===== config.mk =====
export PLATFORM = ihp-sg13g2
export DESIGN_NAME = cmul_round_sat
export DESIGN_NICKNAME = d
export VERILOG_FILES = /design/src/rtl/cmul_round_sat.sv
export SDC_FILE = /design/constraint.sdc
export NUM_CORES = 1
export LEC_CHECK = 0
export BUFFER_PORTS_ARGS = -buffer_cell sg13g2_buf_2
export CORE_MARGIN = 25
export CORE_UTILIZATION = 42
export CTS_CLUSTER_DIAMETER = 200
export CTS_CLUSTER_SIZE = 8
export DETAILED_ROUTE_END_ITERATION = 6
export PLACE_DENSITY = 0.72
export SLEW_MARGIN = 30
export SYNTH_ARGS = -nofsm -noshare
export SYNTH_HDL_FRONTEND = slang
export SYNTH_SLANG_ARGS = --single-unit

===== constraint.sdc =====
create_clock -name clk -period 1.45 [get_ports clk]
set_input_delay 0.29 -clock clk [delete_from_list [all_inputs] [get_ports clk]]
set_output_delay 0.29 -clock clk [all_outputs]
set_load 0.05 [all_outputs]

===== src/rtl/cmul_round_sat.sv =====
// Rescales full-precision complex-multiplier products by the twiddle fraction bits.
// Results are rounded half-up, saturated to output width, and passed through a 2-stage elastic valid/ready pipe.
module cmul_round_sat #(
  parameter int IN_WIDTH  = 38,
  parameter int OUT_WIDTH = 21,
  parameter int SHIFT     = 15,
  parameter int CNT_WIDTH = 16
) (
  input  logic                 clk,
  input  logic                 rst_n,
  input  logic                 in_valid,
  output logic                 in_ready,
  input  logic [IN_WIDTH-1:0]  in_r,
  input  logic [IN_WIDTH-1:0]  in_i,
  input  logic                 in_last,
  output logic                 out_valid,
  input  logic                 out_ready,
  output logic [OUT_WIDTH-1:0] out_r,
  output logic [OUT_WIDTH-1:0] out_i,
  output logic                 out_last,
  output logic                 sat_flag,
  input  logic                 sat_clr,
  output logic [CNT_WIDTH-1:0] sat_count
);

  localparam int HS = (SHIFT > 0) ? SHIFT - 1 : 0;
  localparam logic signed [IN_WIDTH:0] HALF =
    (SHIFT > 0) ? ((IN_WIDTH+1)'(1) << HS) : '0;
  localparam logic signed [IN_WIDTH:0] MAXV =
    {{(IN_WIDTH+2-OUT_WIDTH){1'b0}}, {(OUT_WIDTH-1){1'b1}}};
  localparam logic signed [IN_WIDTH:0] MINV = ~MAXV;
  localparam logic [CNT_WIDTH-1:0] CNT_ONE = CNT_WIDTH'(1);

  // One extra bit of headroom so the rounding offset can never overflow.
  function automatic logic signed [IN_WIDTH:0] round_f(input logic signed [IN_WIDTH-1:0] x);
    logic signed [IN_WIDTH:0] ext;
    ext = {x[IN_WIDTH-1], x};
    return (ext + HALF) >>> SHIFT;
  endfunction

  // Returns {clamped, value}.
  function automatic logic [OUT_WIDTH:0] sat_f(input logic signed [IN_WIDTH:0] x);
    if (x > MAXV)      return {1'b1, MAXV[OUT_WIDTH-1:0]};
    else if (x < MINV) return {1'b1, MINV[OUT_WIDTH-1:0]};
    else               return {1'b0, x[OUT_WIDTH-1:0]};
  endfunction

  logic signed [IN_WIDTH:0]  r1_r_p1, r1_i_p1;
  logic                      last_p1, vld_p1;
  logic signed [OUT_WIDTH-1:0] out_r_p2, out_i_p2;
  logic                      last_p2, vld_p2;
  logic [OUT_WIDTH:0]        sr, si;
  logic                      ld_p1, ld_p2, sat_ev;
  logic                      flag_q;
  logic [CNT_WIDTH-1:0]      cnt_q;

  assign ld_p2    = !vld_p2 || out_ready;
  assign ld_p1    = !vld_p1 || ld_p2;
  assign in_ready = rst_n && ld_p1;

  assign sr     = sat_f(r1_r_p1);
  assign si     = sat_f(r1_i_p1);
  assign sat_ev = ld_p2 && vld_p1 && (sr[OUT_WIDTH] || si[OUT_WIDTH]);

  // Stage 1: round
  always_ff @(posedge clk) begin
    if (!rst_n)     vld_p1 <= 1'b0;
    else if (ld_p1) vld_p1 <= in_valid;
  end

  always_ff @(posedge clk) begin
    if (in_valid && in_ready) begin
      r1_r_p1 <= round_f(in_r);
      r1_i_p1 <= round_f(in_i);
      last_p1 <= in_last;
    end
  end

  // Stage 2: saturate
  always_ff @(posedge clk) begin
    if (!rst_n) begin
      vld_p2   <= 1'b0;
      out_r_p2 <= '0;
      out_i_p2 <= '0;
      last_p2  <= 1'b0;
    end else if (ld_p2) begin
      vld_p2 <= vld_p1;
      if (vld_p1) begin
        out_r_p2 <= sr[OUT_WIDTH-1:0];
        out_i_p2 <= si[OUT_WIDTH-1:0];
        last_p2  <= last_p1;
      end
    end
  end

  // A coincident event beats the clear so that no saturation goes unreported.
  always_ff @(posedge clk) begin
    if (!rst_n) begin
      flag_q <= 1'b0;
      cnt_q  <= '0;
    end else if (sat_clr) begin
      flag_q <= sat_ev;
      cnt_q  <= sat_ev ? CNT_ONE : '0;
    end else if (sat_ev) begin
      flag_q <= 1'b1;
      if (cnt_q != '1) cnt_q <= cnt_q + CNT_ONE;
    end
  end

  assign out_valid = vld_p2;
  assign out_r     = out_r_p2;
  assign out_i     = out_i_p2;
  assign out_last  = last_p2;
  assign sat_flag  = flag_q;
  assign sat_count = cnt_q;

endmodule


==> results_dict.tcl, run 1 <==
set metrics [dict create \
    status "complete, but fails checks" \
    failed_checks "max-fanout violations" \
    period_needed_ns 1.29 \
    dr_wl_metal3_mm 8.36 \
    die_h_um 205 \
    fmax_mhz 775 \
    drt-metal2-wl_mm 10.9 \
    gr-total-overflow 0 \
    clk_path_buf_depth 2 \
    ctsResizeCount 0 \
    power.total_mw 7.81 \
    required_ns 1.62 \
    synth_top_area_cell "dfrbpq_1" \
    tritoncts "done" \
    yosys_warnings 1 \
    dieWidth_um 205 \
    grt_antenna_before_repair 0 \
    p_sw_mw 1.41 \
    clk_latency_ns 0.30 \
    slew-limit-headroom_pct 82.3 \
    irDropWorstVdd_uv 11900 \
    worst-path-max-fanout 6 \
    die-area_um2 41800 \
    crit_type "register to register" \
    diodes 0 \
    metal4RoutedLength_um 291 \
    period_share_pct 89.0 \
    p_per_area_nw_per_um2 602 \
    start_util_pct 43.1 \
    p_comb_share_pct 9.9 \
    critPathBufInv 0 \
    max_stage_delay_ns 0.24 \
    routed_wl_mm 19.5 \
    n_fill_cell 1328 \
    area_growth_pct 29.4 \
    cp_top_family "simple AND/OR/NAND/NOR gates" \
    regArea_um2 5440 \
    hold_ws_ns 0.158 \
    n_tap_cell 0 \
    place_inst 847 \
    top_layer "Metal4" \
    p_leak_nw 707 \
    drc 0 \
    synth_top_area_share_pct 54.2 \
    drt_iter0_markers 236 \
    coreArea_um2 23300 \
    holdBufCountCts 0 \
    crit_arrival_ns 1.46 \
    grt_pass1_wl_mm 30.3 \
    tightest_slew_ns 0.443 \
    switching_share_pct 18.0 \
    numPortBuffers 115 \
    yosysSeqAreaShare_pct 54.2 \
    num_io_pins 144 \
    hpwl_mm 16.1 \
    synth-main-ff-cell "dfrbpq_1" \
    critical_path.startpoint_type "register" \
    numCtsBuffers 17 \
    cts_root_buffer "buf_8" \
    setup-tns-final_ns 0 \
    route.vias.total 4511 \
    p_clk_share_pct 31.7 \
    drv_slew 0 \
    p_seq_share_pct 58.4 \
    multiInputGateArea_um2 4230 \
    grt_max_degree 17 \
    syn_inst 595 \
    fin_nets 948 \
    intPower_mw 6.40 \
    clock_skew_ns 0.00726 \
    maxCapViolCount 0 \
    drv_fanout 1 \
    drive_gt1_share_pct 17.8 \
    syn_area_per_cell_um2 16.9 \
    hold_violations 0 \
    routedWlPerCell_um 22.6 \
    instances_no_fill 865 \
    clk_pin_slew_ns 0.03 \
    synth_cell_types 28 \
    synthTopCellsByArea "dfrbpq_1 (54%), nand2_1 (8.1%), o21ai_1 (8.0%)" \
    setup_violations 0 \
    critical_path.slowest_cell "nor3_1" \
    row_count 40 \
    grtUsageTotal_pct 6.34 \
    crit_chain "and4_1 > nand4_1 > nor3_1 > and4_1 > nor3_1" \
    htree_levels 4 \
    ant_nets 0 \
    ys_seq_elements 111 \
    via_per_inst 5.22 \
    grt_setup_unrepaired "false" \
    numClockSinks 111 \
    grt_pass1_vias 4673 \
    critPathCaptureType "register" \
    min_path_type "primary input to register" \
    firstDrtPassIters 4 \
    synth.cell_area_um2 10000 \
    gp_congestion 0.536 \
    cts_setup_buffers 0 \
]
metrics by stage:
step	utilization (%)	area [um2]	worst slack, ns
after floorplan	-	10800	0.119
after global placement	52.5	12200	0.0636
after detailed placement	52.5	12200	0.0316
after CTS	55.7	13000	0.140
after global routing	55.7	13000	0.0349
final	55.7	13000	0.159
power by group through the flow:
stage / Combinational (mW) / Sequential [mW] / Clock (mW)
finish: 0.771 / 4.56 / 2.48
global route: 0.853 / 4.59 / 2.65
CTS: 0.776 / 4.57 / 2.54
detailed placement: 0.773 / 4.60 / 0
global placement: 0.763 / 4.60 / 0
floorplan: 0.330 / 4.72 / 0
Yosys cell counts, types with 4 or more instances:
cell / n
and2_1: 16
buf_1: 28
mux2_1: 9
and4_1: 7
a21oi_1: 52
nor3_1: 11
xnor2_1: 19
buf_2: 9
nor4_2: 4
nand4_1: 17
inv_1: 10
xor2_1: 30
nand2_1: 112
and3_1: 7
o21ai_1: 89
dfrbpq_1: 111
nor2_1: 20
nand3_1: 27
area by class of cell:
| type | count | area share (%) |
|---|---|---|
| Clock buffer | 17 | 5.77 |
| Clock inverter | 1 | 0.0419 |
| Inverter | 10 | 0.419 |
| Multi-Input combinational cell | 435 | 32.6 |
| Sequential cell | 111 | 41.9 |
| Tie cell | 111 | 6.21 |
| Timing Repair Buffer | 180 | 13.0 |
layout by cell type (no fill, tap or decap), drive strengths merged, types with 9 or more instances in the layout:
cell,netlist,routed
xnor2,19,19
tiehi,1,111
inv,10,11
nand3,27,27
a21oi,52,52
mux2,9,9
nand4,17,17
dfrbpq,111,111
nor3,12,12
and2,16,16
o21ai,89,89
xor2,30,30
nor2,20,20
nand2,112,112
buf,38,197
state kept, by name (all words and copies together) (netlist names):
| signal | flops |
|---|---|
| r1_r_p1 | 24 |
| out_valid | 1 |
| vld_p1 | 1 |
| out_i | 21 |
| r1_i_p1 | 24 |
| last_p1 | 1 |
| out_last | 1 |
| sat_flag | 1 |
| out_r | 21 |
| sat_count | 16 |
path summary, 6_finish.rpt:
check | start | end | slack [ns] | depth (start not counted)
max | sat_count[6] | sat_count[14] | 0.16 | 5
min | in_valid | vld_p1 | 0.16 | 3
max reg2reg | sat_count[6] | sat_count[14] | 0.16 | 5
min reg2reg | r1_i_p1[17] | r1_i_p1[17] | 0.28 | 2
cells by family after synthesis:
group	Yosys count	share of synthesized area, %
AOI/OAI and AO/OA	145	13.2
xor gates and xnor gates	49	7.09
buffers and inverters	48	3.53
DFF	111	54.2
muxes	9	1.63
other	1	0.0723
and+or+nand+nor	232	20.2
routing by layer:
metal	vias to the layer above	track usage, %
Metal1	2553	-
Metal4	0	0
Metal3	54	9.86
Metal2	1904	16.2
Metal5	-	0
worst reg2reg max path, stage delays in order (launching register included):
cell	delay, ns
dfrbpq_1	0.23
and4_1	0.23
nand4_1	0.22
nor3_1	0.24
and4_1	0.21
nor3_1	0.04
Power figures use the tool's default switching activity.
==> run 2, diff against run 1 <==
--- a/config.mk
+++ b/config.mk
@@ -6,12 +6,14 @@
 export NUM_CORES = 1
 export LEC_CHECK = 0
 export BUFFER_PORTS_ARGS = -buffer_cell sg13g2_buf_2
+export CELL_PAD_IN_SITES_DETAIL_PLACEMENT = 0
+export CELL_PAD_IN_SITES_GLOBAL_PLACEMENT = 2
 export CORE_MARGIN = 25
-export CORE_UTILIZATION = 42
+export CORE_UTILIZATION = 35
 export CTS_CLUSTER_DIAMETER = 200
 export CTS_CLUSTER_SIZE = 8
 export DETAILED_ROUTE_END_ITERATION = 6
-export PLACE_DENSITY = 0.72
+export PLACE_DENSITY = 0.87
 export SLEW_MARGIN = 30
 export SYNTH_ARGS = -nofsm -noshare
 export SYNTH_HDL_FRONTEND = slang
==> constraint.sdc (replaced) <==
create_clock -name clk -period 1.45 [get_ports clk]
set_input_delay 0.435 -clock clk [delete_from_list [all_inputs] [get_ports clk]]
set_output_delay 0.435 -clock clk [all_outputs]
set_load 0.05 [all_outputs]
==> results_dict.tcl, run 2 (synthesis results as in run 1) <==
set metrics [dict create \
    status "complete, but fails checks" \
    failed_checks "max-fanout violations" \
    area_growth_pct 31.3 \
    r2r-start "sat_count[6]" \
    final_common_cell "buf_2" \
    required_ns 1.63 \
    fmax_mhz 761 \
    hpwl_mm 17.4 \
    tightest_slew_ns 0.345 \
    period_needed_ns 1.31 \
    grt_antenna_before_repair 0 \
    p_comb_share_pct 9.7 \
    critPathCaptureType "register" \
    worst-path-max-fanout 6 \
    drc 0 \
    min_from "r1_r_p1[14]" \
    n_tap_cell 0 \
    ant_nets 0 \
    numClockSinks 111 \
    routed_wl_mm 20.9 \
    grtUsageTotal_pct 5.86 \
    routedWlPerCell_um 23.4 \
    drv_fanout 1 \
    period_share_pct 90.6 \
    largest_registers "r1_i_p1 (24), r1_r_p1 (24)" \
    holdBufCountCts 0 \
    min_path_type "register to register" \
    grt_pass1_wl_mm 32.3 \
    die_h_um 219 \
    fin_nets 975 \
    die-area_um2 48100 \
    route.vias.total 4664 \
    start_util_pct 35.8 \
    clock_skew_ns 0.00390 \
    row_count 44 \
    slew-limit-headroom_pct 86.2 \
    cts_root_buffer "buf_8" \
    grt_pass1_vias 4965 \
    grt_setup_unrepaired "false" \
    firstDrtPassIters 4 \
    htree_levels 4 \
    grt_max_degree 17 \
    p_seq_share_pct 58.5 \
    gp_congestion 0.532 \
    crit_arrival_ns 1.50 \
    coreArea_um2 28000 \
    p_sw_mw 1.43 \
    num_io_pins 144 \
    p_clk_share_pct 31.8 \
    p_per_area_nw_per_um2 593 \
    drt_iter0_markers 169 \
    final_util_pct 47.0 \
    final_cell_mix "buf_2 (127), nand2_1 (112), dfrbpq_1 (111), tiehi (111), o21ai_1 (89)" \
    clk_pin_slew_ns 0.03 \
    n_fill_cell 1674 \
    crit_type "register to register" \
    drv_slew 0 \
    intPower_mw 6.39 \
    setup-tns-final_ns 0 \
    numPortBuffers 115 \
    clk_latency_ns 0.30 \
    setup_violations 0 \
    critical_path.startpoint_type "register" \
    diodes 0 \
    drive_gt1_share_pct 18.2 \
    gr-total-overflow 0 \
    p_leak_nw 995 \
    numCtsBuffers 17 \
    hold_violations 0 \
    clk_path_buf_depth 2 \
    instances_no_fill 892 \
    switching_share_pct 18.3 \
    via_per_inst 5.23 \
    tritoncts "done" \
    maxCapViolCount 0 \
    startpoint "sat_count[6]" \
    place_inst 874 \
    irDropWorstVdd_uv 7170 \
    dieWidth_um 219 \
]
[run 2: layout make-up]
| class | instances | area, um2 | share of cell area, % |
|---|---|---|---|
| inverter | 10 | 54.4 | 0.413 |
| sequential | 111 | 5440 | 41.3 |
| tie | 111 | 806 | 6.12 |
| multi-input combinational | 435 | 4250 | 32.3 |
| clock inverter | 1 | 5.44 | 0.0413 |
| timing repair buffer | 207 | 1870 | 14.2 |
| clock buffer | 17 | 749 | 5.69 |
[run 2: through the flow]
step / hold slack [ns] / setup WS (ns) / area, um2 / total power [mW]
detailed placement: 0.280 / -0.136 / 12400 / 5.37
floorplan: 0.264 / 0.0323 / 10800 / 5.05
finish: 0.283 / 0.137 / 13200 / 7.81
global placement: 0.275 / -0.133 / 12400 / 5.35
CTS: 0.287 / 0.0410 / 13200 / 7.90
global route: 0.281 / 0.00304 / 13200 / 8.10
[run 2: timing repair]
action | CTS | global route
gates resized for setup | 0 | 2
setup endpoints to repair | 0 | 3
setup buffers | 0 | 0
[run 2: power by group through the flow]
stage | Combinational (mW) | Sequential, mW | Clock [mW]
5_1_grt | 0.840 | 4.59 | 2.66
4_1_cts | 0.762 | 4.58 | 2.56
6_report | 0.756 | 4.57 | 2.49
2_1_floorplan | 0.331 | 4.72 | 0
3_3_place_gp | 0.745 | 4.60 | 0
3_5_place_dp | 0.759 | 4.61 | 0
[run 2: final timing paths]
check                                     to  slack (ns)  cells past startpoint
worst max-delay path            sat_count[4]        0.14                      5
worst min-delay path             r1_r_p1[14]        0.28                      2
worst max register to register  sat_count[4]        0.14                      5
worst min register to register   r1_r_p1[14]        0.28                      2
[run 2: worst max-delay path, cell delays in order, from the launching register on]
cell,delay (ns)
dfrbpq_1,0.24
and4_1,0.22
nand4_1,0.23
nand2b_1,0.24
nand4_1,0.10
mux2_1,0.17
[run 2: routing by layer]
| layer | wire (um) | up-vias | part of all wire, % | GRT usage [%] |
|---|---|---|---|---|
| Metal5 | 0 | - | 0 | 0 |
| Metal4 | 88 | 0 | 0.42 | 0 |
| Metal3 | 9190 | 19 | 44 | 9.35 |
| Metal2 | 11600 | 2037 | 56 | 14.7 |
| Metal1 | - | 2608 | - | - |
==> run 3, diff against run 2 <==
--- a/config.mk
+++ b/config.mk
@@ -5,11 +5,12 @@
 export SDC_FILE = /design/constraint.sdc
 export NUM_CORES = 1
 export LEC_CHECK = 0
+export ABC_AREA = 1
 export BUFFER_PORTS_ARGS = -buffer_cell sg13g2_buf_2
 export CELL_PAD_IN_SITES_DETAIL_PLACEMENT = 0
 export CELL_PAD_IN_SITES_GLOBAL_PLACEMENT = 2
 export CORE_MARGIN = 25
-export CORE_UTILIZATION = 35
+export CORE_UTILIZATION = 34
 export CTS_CLUSTER_DIAMETER = 200
 export CTS_CLUSTER_SIZE = 8
 export DETAILED_ROUTE_END_ITERATION = 6
==> results_dict.tcl, run 3 <==
set metrics [dict create \
    top_usage_layer "Metal2" \
    synth_top_area_share_pct 56.7 \
    setup_slack_ns -0.279 \
    row_count 44 \
    n_fill_cell 1656 \
    synth.cell_area_um2 9590 \
    critPathCaptureType "register" \
    die_h_um 218 \
    status "complete, but fails checks" \
    clk_path_buf_depth 2 \
    tritoncts "done" \
    cts_root_buffer "buf_8" \
    hold_ws_ns 0.288 \
    reg2reg_slack_ns -0.14 \
    p_per_area_nw_per_um2 579 \
    irDropWorstVdd_uv 14100 \
    n_tap_cell 0 \
    clk_pin_slew_ns 0.03 \
    clk_latency_ns 0.30 \
    start_util_pct 34.5 \
    synth_top_area_cell "dfrbpq_1" \
    min_path_type "register to register" \
    min_from "out_last" \
    drc 0 \
    drt_iter0_markers 181 \
    largest_registers "r1_i_p1 (24), r1_r_p1 (24)" \
    ant_nets 0 \
    instances_no_fill 972 \
    synth_common_cells "dfrbpq_1 (111), nand2_1 (85), a21oi_1 (73)" \
    grt_setup_unrepaired "true" \
    fmax_mhz 578 \
    die-area_um2 47500 \
    hold_violations 0 \
    fin_nets 1041 \
    multiInputGateArea_um2 3860 \
    numCtsBuffers 17 \
    min_to "out_last" \
    r2r_end "sat_count[6]" \
    p_leak_nw 954 \
    via_per_inst 4.94 \
    required_ns 1.64 \
    period_needed_ns 1.73 \
    period_share_pct 119 \
    drive_gt1_share_pct 24.5 \
    firstDrtPassIters 4 \
    gp_congestion 0.526 \
    num_io_pins 144 \
    grtUsageTotal_pct 6.31 \
    syn_area_per_cell_um2 15.9 \
    numClockSinks 111 \
    drv_slew 0 \
    setup_violations 37 \
    holdPathStages 2 \
    drv_fanout 1 \
    critical_path.startpoint_type "primary input" \
    numPortBuffers 115 \
    clock_skew_ns 0.00538 \
    routed_wl_mm 22.0 \
    r2r-start "sat_count[1]" \
    slew-limit-headroom_pct 89.8 \
    gr-total-overflow 0 \
    area_growth_pct 43.0 \
    diodes 0 \
    regArea_um2 5450 \
    grt_pass1_wl_mm 34.1 \
    grt_max_degree 17 \
    route.vias.total 4805 \
    syn_inst 602 \
    yosysMostFrequentCell "dfrbpq_1" \
    grt_use_metal3_pct 9.69 \
    synth_cell_types 26 \
    tightest_slew_ns 0.255 \
    final_cell_mix "buf_1 (127), buf_2 (127), tiehi (111), dfrbpq_1 (106)" \
    place_inst 907 \
    maxCapViolCount 0 \
    metal2_usage_pct 16.1 \
    rr_worst_depth 15 \
    coreArea_um2 27800 \
    yosys_warnings 1 \
    synth-main-ff-cell "dfrbpq_1" \
    routedWlPerCell_um 22.6 \
    crit_arrival_ns 1.92 \
    use_metal4_pct 0.148 \
    yosysSeqAreaShare_pct 56.7 \
    synthTopCellsByArea "dfrbpq_1 (57%), a21oi_1 (6.9%), o21ai_1 (6.8%)" \
    grt_antenna_before_repair 0 \
    htree_levels 4 \
    ys_seq_elements 111 \
    crit_type "primary input to register" \
    grt_pass1_vias 5184 \
    holdBufCountCts 0 \
    hpwl_mm 17.6 \
    dieWidth_um 218 \
    worst-path-max-fanout 5 \
    failed_checks "max-fanout violations, negative setup slack" \
]
==> run 3: changes by cell type in the layout (fill, tap and decap cells not counted), sizes merged, moves of 12 or more <==
cell,delta
a21oi,+21
and2,-14
buf,+64
inv,+44
nand2,-23
nand2b,+12
nor2,+46
nor3,+12
o21ai,-17
xor2,-26
==> run 3: layer usage <==
metal,part of all wire (%),routed length (um)
Metal5,0,0
Metal4,1.4,317
Metal3,42,9160
Metal2,57,12500
==> run 3: stage by stage <==
| stage | instance area [um2] | power, mW | util, % | setup slack [ns] | setup TNS [ns] |
|---|---|---|---|---|---|
| after floorplan | 10400 | 4.98 | - | -0.573 | -9.55 |
| after global placement | 12200 | 5.28 | 44.1 | -0.551 | -12.90 |
| after detailed placement | 12200 | 5.30 | 44.1 | -0.610 | -15.07 |
| after CTS | 13700 | 8.02 | 49.2 | -0.247 | -4.66 |
| after global routing | 13700 | 8.24 | 49.3 | -0.455 | -10.61 |
| final | 13700 | 7.94 | 49.3 | -0.279 | -5.01 |
==> run 3: layout make-up <==
cell class	count	area share, %
Inverter	54	2.30
Multi-Input combinational cell	407	28.2
Timing Repair Buffer	257	17.7
Sequential cell	111	39.7
Tie cell	111	5.88
Clock inverter	1	0.0397
Clock buffer	31	6.21
==> run 3: where the power goes <==
part	switching [mW]	internal [mW]	total (mW)
clock	0.887	1.76	2.65
sequential	0.0915	4.44	4.53
combinational	0.475	0.289	0.764
total	1.45	6.49	7.94
==> run 3: kinds of logic (layout without fill, tap and decap cells) <==
logic type	count (synthesis)	after routing	share of synthesized area (%)
other	1	111	0.0757
AND/OR/NAND/NOR	235	235	20.2
buffers and inverters	83	343	5.30
AO/OA/AOI/OAI	151	151	14.5
multiplexers	1	1	0.189
flip-flops	111	111	56.7
XOR/XNOR	20	20	3.03
==> run 3: repair_timing <==
item | 4_1_cts | 5_1_grt
setup buffers | 43 | 12
pin swaps | 23 | 22
resized for setup | 45 | 22
setup endpoints to repair | 37 | 48
==> run 3: how the worst max path moves through the flow <==
stage / slack, ns / end / startpoint / cells after the start
floorplan: -0.57 / r1_r_p1[22] / in_r[14] / 13
global placement: -0.55 / r1_i_p1[22] / in_i[16] / 15
detailed placement: -0.61 / r1_i_p1[22] / in_i[15] / 15
CTS: -0.25 / r1_i_p1[22] / in_i[16] / 15
global route: -0.46 / r1_i_p1[22] / in_i[16] / 15
finish: -0.28 / r1_r_p1[22] / in_r[15] / 14
==> run 3: critical path: stages <==
cell     delay, ns
buf_16        0.05
nand2_2       0.06
nor3_2        0.12
nand4_1       0.16
nor3_2        0.12
nand4_1       0.12
buf_2         0.11
nor3_2        0.09
nand4_1       0.16
nor3_2        0.17
nand4_1       0.16
nand2_2       0.07
nand2_2       0.05
nand2_2       0.03
